[config.mk]
export PLATFORM = ihp-sg13g2
export DESIGN_NAME = bit_serializer
export DESIGN_NICKNAME = d
export VERILOG_FILES = /design/src/rtl/bit_ser_pkg.sv /design/src/rtl/bit_serializer.sv
export SDC_FILE = /design/constraint.sdc
export NUM_CORES = 1
export LEC_CHECK = 0
export BUFFER_PORTS_ARGS = -buffer_cell sg13g2_buf_4
export CORE_AREA = 35 35 99 102
export DETAILED_ROUTE_END_ITERATION = 16
export DIE_AREA = 0 0 134 137
export GPL_TIMING_DRIVEN = 0
export MAX_ROUTING_LAYER = Metal4
export PLACE_DENSITY = 0.59
export SKIP_LAST_GASP = 1
export SYNTH_ARGS = -nofsm -noshare
export SYNTH_HDL_FRONTEND = slang
export SYNTH_SLANG_ARGS = --single-unit
[constraint.sdc]
create_clock -name clk -period 1.3 [get_ports clk]
set_clock_uncertainty 0.1 [all_clocks]
set_input_delay 0.13 -clock clk [delete_from_list [all_inputs] [get_ports clk]]
set_output_delay 0.13 -clock clk [all_outputs]
set_load 0.1 [all_outputs]
[src/rtl/bit_ser_pkg.sv]
// Shared definitions for the bit serializer: state encoding, GAP counter
// width and the level driven on x while no word bit is presented.
package bit_ser_pkg;

   typedef enum logic [1:0] {
      ST_IDLE  = 2'd0,
      ST_SHIFT = 2'd1,
      ST_PAR   = 2'd2,
      ST_GAP   = 2'd3
   } state_t;

   localparam int   GAP_CNT_W = 4;
   localparam logic X_IDLE    = 1'b0;

endpackage

[src/rtl/bit_serializer.sv]
// Parallel-to-serial stage feeding the serial pattern detector. Words are
// accepted over valid/ready and shifted out MSB-first, one bit per clock,
// with no bubble between back-to-back words when GAP is 0.
// Optional feature: define BIT_SER_PARITY_EN to append one even-parity bit
// after each word; word_done and the next-word handshake then move to the
// parity cycle.
//
// state    | meaning
// ---------+--------------------------------------------------------------
// ST_IDLE  | waiting for a word, x held at idle level, in_ready high
// ST_SHIFT | presenting data bits MSB-first, counter tracks bits left
// ST_PAR   | presenting the even-parity bit (parity build only)
// ST_GAP   | forced idle cycles after a word, no word accepted
module bit_serializer
   import bit_ser_pkg::*;
#(
   parameter int WIDTH = 8,
   parameter int GAP   = 0
) (
   input  logic             clk,
   input  logic             rst,
   input  logic [WIDTH-1:0] in_data,
   input  logic             in_valid,
   output logic             in_ready,
   output logic             x,
   output logic             x_valid,
   output logic             word_done,
   output logic             busy
);

   localparam int                   CNT_W    = $clog2(WIDTH);
   localparam logic [CNT_W-1:0]     CNT_LOAD = CNT_W'(WIDTH - 1);
   localparam logic [GAP_CNT_W-1:0] GAP_LOAD = GAP_CNT_W'((GAP > 0) ? GAP - 1 : 0);
   localparam logic                 NO_GAP   = (GAP == 0);

   state_t                 state_q, state_d;
   logic [WIDTH-1:0]       shreg_q, shreg_d;
   logic [CNT_W-1:0]       cnt_q, cnt_d;
   logic [GAP_CNT_W-1:0]   gcnt_q, gcnt_d;
   logic                   x_d, x_valid_d;
   logic                   final_bit;
   logic                   accept;
`ifdef BIT_SER_PARITY_EN
   logic                   par_q, par_d;
`endif

   // Final bit of a word: last data bit, or the parity bit when it exists.
   always_comb begin
`ifdef BIT_SER_PARITY_EN
      final_bit = (state_q == ST_PAR);
`else
      final_bit = (state_q == ST_SHIFT) && (cnt_q == '0);
`endif
   end

   assign in_ready  = (state_q == ST_IDLE) || (final_bit && NO_GAP);
   assign accept    = in_valid && in_ready;
   assign word_done = final_bit;
   assign busy      = (state_q != ST_IDLE);

   // Next state, datapath updates and next-cycle serial outputs.
   always_comb begin
      state_d = state_q;
      shreg_d = shreg_q;
      cnt_d   = cnt_q;
      gcnt_d  = gcnt_q;
`ifdef BIT_SER_PARITY_EN
      par_d   = par_q;
`endif
      case (state_q)
         ST_IDLE: begin
            state_d = ST_IDLE;
         end
         ST_SHIFT: begin
            shreg_d = shreg_q << 1;
            if (cnt_q == '0) begin
`ifdef BIT_SER_PARITY_EN
               state_d = ST_PAR;
`else
               state_d = NO_GAP ? ST_IDLE : ST_GAP;
               gcnt_d  = GAP_LOAD;
`endif
            end else begin
               cnt_d = cnt_q - 1'b1;
            end
         end
`ifdef BIT_SER_PARITY_EN
         ST_PAR: begin
            state_d = NO_GAP ? ST_IDLE : ST_GAP;
            gcnt_d  = GAP_LOAD;
         end
`endif
         ST_GAP: begin
            if (gcnt_q == '0) begin
               state_d = ST_IDLE;
            end else begin
               gcnt_d = gcnt_q - 1'b1;
            end
         end
         default: begin
            state_d = ST_IDLE;
         end
      endcase

      // A handshake only happens in IDLE or on a gapless final bit, so it
      // always starts a fresh word regardless of the exit chosen above.
      if (accept) begin
         state_d = ST_SHIFT;
         shreg_d = in_data;
         cnt_d   = CNT_LOAD;
`ifdef BIT_SER_PARITY_EN
         par_d   = ^in_data;
`endif
      end

      x_valid_d = (state_d == ST_SHIFT);
      x_d       = (state_d == ST_SHIFT) ? shreg_d[WIDTH-1] : X_IDLE;
`ifdef BIT_SER_PARITY_EN
      if (state_d == ST_PAR) begin
         x_valid_d = 1'b1;
         x_d       = par_d;
      end
`endif
   end

   // State, datapath and registered serial outputs; reset aborts any word.
   always_ff @(posedge clk or negedge rst) begin
      if (!rst) begin
         state_q <= ST_IDLE;
         shreg_q <= '0;
         cnt_q   <= '0;
         gcnt_q  <= '0;
         x       <= X_IDLE;
         x_valid <= 1'b0;
`ifdef BIT_SER_PARITY_EN
         par_q   <= 1'b0;
`endif
      end else begin
         state_q <= state_d;
         shreg_q <= shreg_d;
         cnt_q   <= cnt_d;
         gcnt_q  <= gcnt_d;
         x       <= x_d;
         x_valid <= x_valid_d;
`ifdef BIT_SER_PARITY_EN
         par_q   <= par_d;
`endif
      end
   end

endmodule

==> results of run 1 <==
metrics by stage:
stage	hold WS [ps]	std cells
after floorplan	127	78
after global placement	182	93
after detailed placement	186	97
after CTS	20.5	104
after global routing	8.85	107
final	22.0	107
power by group:
part / internal (W) / switching [W]
Clock: 0.0000810 / 0.000119
Combinational: 0.000353 / 0.000450
Sequential: 0.000992 / 0.0000834
Total: 0.00143 / 0.000653
logic make-up (layout without fill, tap and decap cells):
kind of cell	count (synthesis)	in the layout	share of synthesized area, %
AOI/OAI and AO/OA	9	9	5.48
buffers and inverters	8	37	3.61
DFF	18	18	56.6
muxes	13	13	15.2
and+or+nand+nor	30	30	19.1
worst max-delay path: cells and delay by family, from the launching register on:
kind / cells / cell delay (ps)
mux: 1 / 180
compound gates: 1 / 190
simple gates: 1 / 90
buf+inv: 2 / 280
flops: 1 / 250
layer usage:
metal   GRT usage [%]  vias to the layer above
Metal3           3.46                        0
Metal2           4.88                      263
Metal5              -                        -
Metal4              0                        0
Metal1              -                      341
synth_stat cells:
library cell	n	share of area (%)
nor3_1	2	1.2
nor3_2	1	1.0
a21o_1	1	0.82
dfrbpq_1	18	57
or2_1	4	2.3
buf_4	1	0.93
a21oi_1	3	1.7
nand2b_1	2	1.2
nand4_1	2	1.4
nor4_1	1	0.70
inv_1	6	2.1
nand3_1	6	3.5
nand2b_2	2	1.9
and3_1	1	0.82
nand3b_1	1	0.82
or4_1	1	0.93
nor2_1	3	1.4
o21ai_1	5	2.9
nand2_1	3	1.4
mux2_1	13	15
buf_2	1	0.58
nor2b_1	1	0.58
cell type report:
| type | instances | area, um^2 |
|---|---|---|
| clock buffer | 5 | 45.4 |
| buffer | 2 | 23.6 |
| clock inverter | 2 | 10.9 |
| multi-input combinational | 52 | 622 |
| timing repair buffer | 22 | 270 |
| inverter | 6 | 32.7 |
| sequential | 18 | 884 |
| fill | 225 | 1970 |
worst paths after layout:
path | slack (ps) | depth (start not counted) | to
min in group asynchronous | 30 | 1 | shreg_q[3]$_DFFE_PN0P_
worst min register to register | 200 | 1 | gcnt_q[3]$_DFFE_PN0P_
worst max-delay path | 100 | 5 | shreg_q[5]$_DFFE_PN0P_
worst min-delay path | 20 | 3 | shreg_q[0]$_DFFE_PN0P_
worst max register to register | 100 | 5 | shreg_q[5]$_DFFE_PN0P_
max in group asynchronous | 780 | 2 | x$_DFF_PN0_
state kept, by name, indices dropped and copies added (netlist names):
name,cells
state_q,2
x_valid,1
gcnt_q,4
cnt_q,3
shreg_q,7
x,1
placed cells by master (no fill, tap or decap), drive strengths merged:
cell type and count:
a21o 1, a21oi 3, and3 1, buf 29, dfrbpq 18, inv 8, mux2 13, nand2 3
nand2b 4, nand3 6, nand3b 1, nand4 2, nor2 3, nor2b 1, nor3 3, nor4 1
o21ai 5, or2 4, or4 1
repair_timing:
action                                  CTS  global route
gates resized for setup                   0             2
setup buffers                             0             3
endpoints found under the setup margin    0             7
==> reports/qor.yml, run 1 <==
layout_setup_ws_ps: 103
cap_viol_max_count: 0
vias: 604
syn_avg_cell_area_um2: 20.0
clk_pin_slew_ps: 50
hpwl_mm: 2.12
crit_path_end_kind: "flop"
fin_util_pct: 48.9
clk_latency_ps: 190
placed_area_um2: 1810
drive_above_1_share_pct: 26.2
dr_wl_metal3_mm: 1.12
antenna_found_initial: 0
cp-start-kind: "flop"
path_cells: "nor3_2, o21ai_1, buf_4, buf_2, mux2_1"
tritoncts: "done"
wl_metal2_mm: 1.58
ys.warnings.count: 1
place_ws_ps: 17.9
power_density_nw_per_um2: 1100
hold_start: "in_data[0]"
synth-seq-cells: 18
nets: 118
worst_pin_slew_ps: 232
start_util_pct: 40.3
drtAntennaViolNets: 0
ctsHtreeMaxLevel: 2
antenna_cells: 0
core_area_um2: 3860
grt_pass1_vias: 631
ir_worst_vdd_mv: 13.9
critical_path_class: "reg2reg"
syn_nets: 89
power_w: 0.00208
grt_pass1_wl_mm: 4.10
p_leak_nw: 133
die-area_um2: 18400
postSynthCellCount: 78
critPathMaxStageDelay_ps: 250
hold_class: "in2reg"
ctsHoldBuffers: 0
die_h_um: 137
fmax_ghz: 0.835
cts_num_sinks: 18
r2r_start: "cnt_q[0]$_DFFE_PN0P_"
setup-violations-final: 0
grt-ovfl-total: 0
synth-seq-area-share_pct: 56.6
drv_fanout: 0
crit_path_start: "cnt_q[0]$_DFFE_PN0P_"
hold_viol: 0
synthesis.area_um2: 1560
grt_max_degree: 9
clock_path_buffers: 2
io_buffers: 15
cts.root.buffer_cell: "buf_2"
totalWireLength_mm: 2.70
globalplace.congestion: 0.599
synth_cell_types: 22
cts_made_buffers: 5
final_area_um2: 1890
drc_errors: 0
grt_setup_unrepaired: "no"
wl_per_cell_um: 25.2
status: "finished clean"
vias_per_cell: 5.64
tapCellCount: 0
wl_metal4_um: 0
die_x_um: 134
critPathArrivalTime_ps: 1170
finalCritPeriodShare_pct: 92.1
cp_slowest_cell: "dfrbpq_1"
rows: 16
track_usage_pct: 2.83
firstDrtPassIters: 2
ios: 16
drtIter0Drc: 23
finalSetupTns_ps: 0
fin_crit_ps: 1200
area_delta_synth_final_pct: 21.3
slew_headroom_pct: 90.8
top_layer_used: "Metal3"
crit_fanout: 8
cp.required_ps: 1270
maxSlewViolCount: 0
Note: power is estimated with default switching activity, not from simulation.
==> run 2: changes to the inputs <==
==> constraint.sdc (replaced) <==
create_clock -name clk -period 1.3 [get_ports clk]
set_clock_uncertainty 0.1 [all_clocks]
set_input_delay 0.195 -clock clk [delete_from_list [all_inputs] [get_ports clk]]
set_output_delay 0.195 -clock clk [all_outputs]
set_load 0.1 [all_outputs]
==> reports/qor.yml, run 2 (same netlist as run 1, synthesis figures left out) <==
power_density_nw_per_um2: 1100
finalSetupTns_ps: 0
cts.root.buffer_cell: "buf_2"
wl_per_cell_um: 24.7
slew_headroom_pct: 90.7
die_x_um: 134
die_h_um: 137
grt_pass1_wl_mm: 4.10
place_inst: 97
critPathArrivalTime_ps: 1170
tapCellCount: 0
fillerInstances: 220
fin_crit_ps: 1210
grt_pass1_vias: 669
p_leak_nw: 135
totalWireLength_mm: 2.65
cp-start-kind: "flop"
antenna_found_initial: 0
grt_setup_unrepaired: "no"
hold_viol: 0
nets: 118
core_area_um2: 3860
cts_num_sinks: 18
stdcell_count: 107
status: "finished clean"
fmax_ghz: 0.830
layout_setup_ws_ps: 94.7
fin_util_pct: 49.0
cp_slowest_cell: "dfrbpq_1"
clk_pin_slew_ps: 60
worst_pin_slew_ps: 233
drc_errors: 0
ios: 16
holdWs_ps: 85.2
tritoncts: "done"
maxSlewViolCount: 0
ctsHoldBuffers: 0
vias_per_cell: 5.69
final_cell_mix: "buf_4 (16), dfrbpq_1 (16), mux2_1 (13), inv_1 (8), buf_2 (7)"
path_cells: "nor3_2, o21ai_1, buf_4, buf_2, mux2_1"
hold_class: "in2reg"
drive_above_1_share_pct: 28.0
die-area_um2: 18400
ir_worst_vdd_mv: 9.30
firstDrtPassIters: 2
ctsHtreeMaxLevel: 2
regMostFlops: "shreg_q"
grt-ovfl-total: 0
finalCritPeriodShare_pct: 92.7
critical_path_class: "reg2reg"
drv_fanout: 0
clk_latency_ps: 190
rows: 16
clock_path_buffers: 2
vias: 609
wl_metal4_um: 0
track_usage_pct: 2.87
crit_fanout: 8
drtAntennaViolNets: 0
globalplace.congestion: 0.611
cp.required_ps: 1270
hpwl_mm: 2.12
io_buffers: 15
setup-violations-final: 0
wl_metal2_mm: 1.44
dr_wl_metal3_mm: 1.20
start_util_pct: 40.3
largest_registers: "shreg_q: 7 flops, gcnt_q: 4 flops, cnt_q: 3 flops"
crit_path_end_kind: "flop"
cap_viol_max_count: 0
grt_max_degree: 9
area_delta_synth_final_pct: 21.6
antenna_cells: 0
cts_made_buffers: 5
largest_reg_flops: 7
place_ws_ps: 0.894
drtIter0Drc: 16
critPathMaxStageDelay_ps: 240
[run 2: cell types whose count changed in the layout (fill, tap and decap cells not counted)]
cell and change:
dfrbpq_1 -1, or2_1 -1, or2_2 +1, dfrbpq_2 +1
[run 2: worst max-delay path: cells and delay by family, from the launching register on]
kind / cells / cell delay [ps]
buf+inv: 2 / 290
flops: 1 / 240
compound gates: 1 / 190
mux: 1 / 180
simple gates: 1 / 80
[run 2: per-layer routing]
layer | up-vias | share of wire [%] | global-route usage, %
Metal1 | 343 | - | -
Metal3 | 0 | 46 | 3.67
Metal4 | 0 | 0 | 0
Metal5 | - | 0 | -
Metal2 | 266 | 54 | 4.76
[run 2: power by group]
group | switching [W] | total [W] | internal, W
clock network | 0.000117 | 0.000198 | 0.0000810
logic | 0.000447 | 0.000801 | 0.000355
registers | 0.0000872 | 0.00108 | 0.000992
[run 2: path summary, 6_finish.rpt]
kind | depth (start not counted) | start | endpoint | slack, ps
worst max-delay path | 5 | cnt_q[1]$_DFFE_PN0P_ | shreg_q[3]$_DFFE_PN0P_ | 90
worst min-delay path | 3 | in_data[0] | shreg_q[0]$_DFFE_PN0P_ | 90
worst max register to register | 5 | cnt_q[1]$_DFFE_PN0P_ | shreg_q[3]$_DFFE_PN0P_ | 90
worst min register to register | 2 | shreg_q[0]$_DFFE_PN0P_ | shreg_q[0]$_DFFE_PN0P_ | 200
max in group asynchronous | 2 | rst | x$_DFF_PN0_ | 700
min in group asynchronous | 1 | rst | shreg_q[3]$_DFFE_PN0P_ | 110
[run 2: timing repair]
action / CTS / global route
endpoints found under the setup margin: 6 / 2
pin swaps: 0 / 1
gates resized for setup: 1 / 2
setup buffers: 3 / 0
[run 2: area by class of cell]
class                           count  area [um^2]  share of cell area (%)
Buffer                              2         23.6                    1.25
Clock buffer                        5         45.4                    2.40
Clock inverter                      2         10.9                   0.575
Inverter                            6         32.7                    1.73
Multi-Input combinational cell     52          624                    33.0
Sequential cell                    18          885                    46.8
Timing Repair Buffer               22          270                    14.3
[run 2: through the flow]
stage / total power (W) / area [um^2]
after global routing: 0.00218 / 1890
final: 0.00208 / 1890
after CTS: 0.00210 / 1890
after detailed placement: 0.00188 / 1810
after floorplan: 0.00168 / 1560
after global placement: 0.00186 / 1780
==> run 3: changes to the inputs <==
--- a/config.mk
+++ b/config.mk
@@ -9,7 +9,6 @@
 export CORE_AREA = 35 35 99 102
 export DETAILED_ROUTE_END_ITERATION = 16
 export DIE_AREA = 0 0 134 137
-export GPL_TIMING_DRIVEN = 0
 export MAX_ROUTING_LAYER = Metal4
 export PLACE_DENSITY = 0.59
 export SKIP_LAST_GASP = 1
==> reports/qor.yml, run 3 (same netlist as run 1, synthesis figures left out) <==
status: "finished clean"
finalCritPeriodShare_pct: 92.6
fmax_ghz: 0.831
finalSetupTns_ps: 0
cap_viol_max_count: 0
drtAntennaViolNets: 0
clock_path_buffers: 2
ctsHtreeMaxLevel: 2
regMostFlops: "shreg_q"
p_leak_nw: 133
power_density_nw_per_um2: 1100
grt-ovfl-total: 0
maxSlewViolCount: 0
stdcell_count: 108
cp-start-kind: "flop"
critPathArrivalTime_ps: 910
grt_pass1_vias: 666
crit_fanout: 8
grt_setup_unrepaired: "no"
largest_reg_flops: 7
final_common_cell: "dfrbpq_1"
wl_per_cell_um: 24.4
hold_class: "in2async"
crit_path_end_kind: "primary output"
dr_wl_metal3_mm: 1.24
place_inst: 97
cp.required_ps: 1000
core_area_um2: 3860
track_usage_pct: 2.85
drive_above_1_share_pct: 25.0
firstDrtPassIters: 4
vias_per_cell: 5.80
die-area_um2: 18400
cts_num_sinks: 18
io_buffers: 15
ir_worst_vdd_mv: 5.76
start_util_pct: 40.3
tapCellCount: 0
tritoncts: "done"
drtIter0Drc: 28
worst_pin_slew_ps: 224
nets: 119
setup-violations-final: 0
slew_headroom_pct: 91.1
hold_viol: 0
wl_metal2_mm: 1.38
fin_crit_ps: 1200
ctsHoldBuffers: 0
totalWireLength_mm: 2.63
antenna_found_initial: 0
cts_made_buffers: 5
grt_pass1_wl_mm: 4.09
wl_metal4_um: 16
largest_registers: "shreg_q: 7 flops, gcnt_q: 4 flops, cnt_q: 3 flops"
die_x_um: 134
drv_fanout: 0
rows: 16
ios: 16
hpwl_mm: 2.11
grt_max_degree: 9
clk_latency_ps: 190
clk_pin_slew_ps: 50
final_cell_mix: "dfrbpq_1 (17), buf_4 (15), mux2_1 (13), buf_1 (9), inv_1 (8)"
die_h_um: 137
drc_errors: 0
cts.root.buffer_cell: "buf_2"
area_delta_synth_final_pct: 21.3
critical_path_class: "reg2out"
globalplace.congestion: 0.612
antenna_cells: 0
holdWs_ps: 85.8
vias: 626
## run 3: area by class of cell
cell class,count,area (um^2)
timing repair buffer,25,292
sequential,18,884
fill,226,1970
clock buffer,5,45.4
clock inverter,2,10.9
inverter,6,32.7
multi-input combinational,52,624
## run 3: report_power, final
part / total [W] / switching (W) / internal, W
registers: 0.00107 / 0.0000806 / 0.000989
logic: 0.000803 / 0.000453 / 0.000350
clock network: 0.000199 / 0.000118 / 0.0000810
## run 3: worst paths after layout
path	depth (start not counted)	end	slack (ps)	start
setup / recovery	4	word_done	100	state_q[0]$_DFF_PN0_
hold / removal	1	state_q[0]$_DFF_PN0_	90	rst
setup reg to reg	6	cnt_q[1]$_DFFE_PN0P_	130	cnt_q[0]$_DFFE_PN0P_
hold reg to reg	2	shreg_q[0]$_DFFE_PN0P_	200	shreg_q[0]$_DFFE_PN0P_
max in group asynchronous	2	shreg_q[3]$_DFFE_PN0P_	730	rst
min in group clk	3	shreg_q[0]$_DFFE_PN0P_	90	in_data[0]
## run 3: repair_timing
item | in CTS | in global routing
setup buffers | 0 | 4
endpoints found under the setup margin | 0 | 2
resized for setup | 0 | 1
## run 3: metrics by stage
stage / instance area [um^2] / worst slack, ps / power, W / util, %
2_1_floorplan: 1560 / 162 / 0.00168 / -
3_3_place_gp: 1800 / 201 / 0.00187 / 46.7
3_5_place_dp: 1800 / 189 / 0.00187 / 46.7
4_1_cts: 1860 / 21.0 / 0.00208 / 48.1
5_1_grt: 1890 / 11.3 / 0.00218 / 48.9
6_report: 1890 / 96.1 / 0.00207 / 48.9
## run 3: worst max-delay path: stages, from the launching register on
cell and delay, ps:
dfrbpq_1 270, nand2b_2 70, nand2b_2 160, inv_1 50
buf_4 160
## run 3: per-layer routing
metal	vias up	GRT usage [%]	share of wire, %
Metal1	345	-	-
Metal2	277	4.76	52
Metal3	4	3.63	47
Metal4	0	0	0.61
Metal5	-	-	0
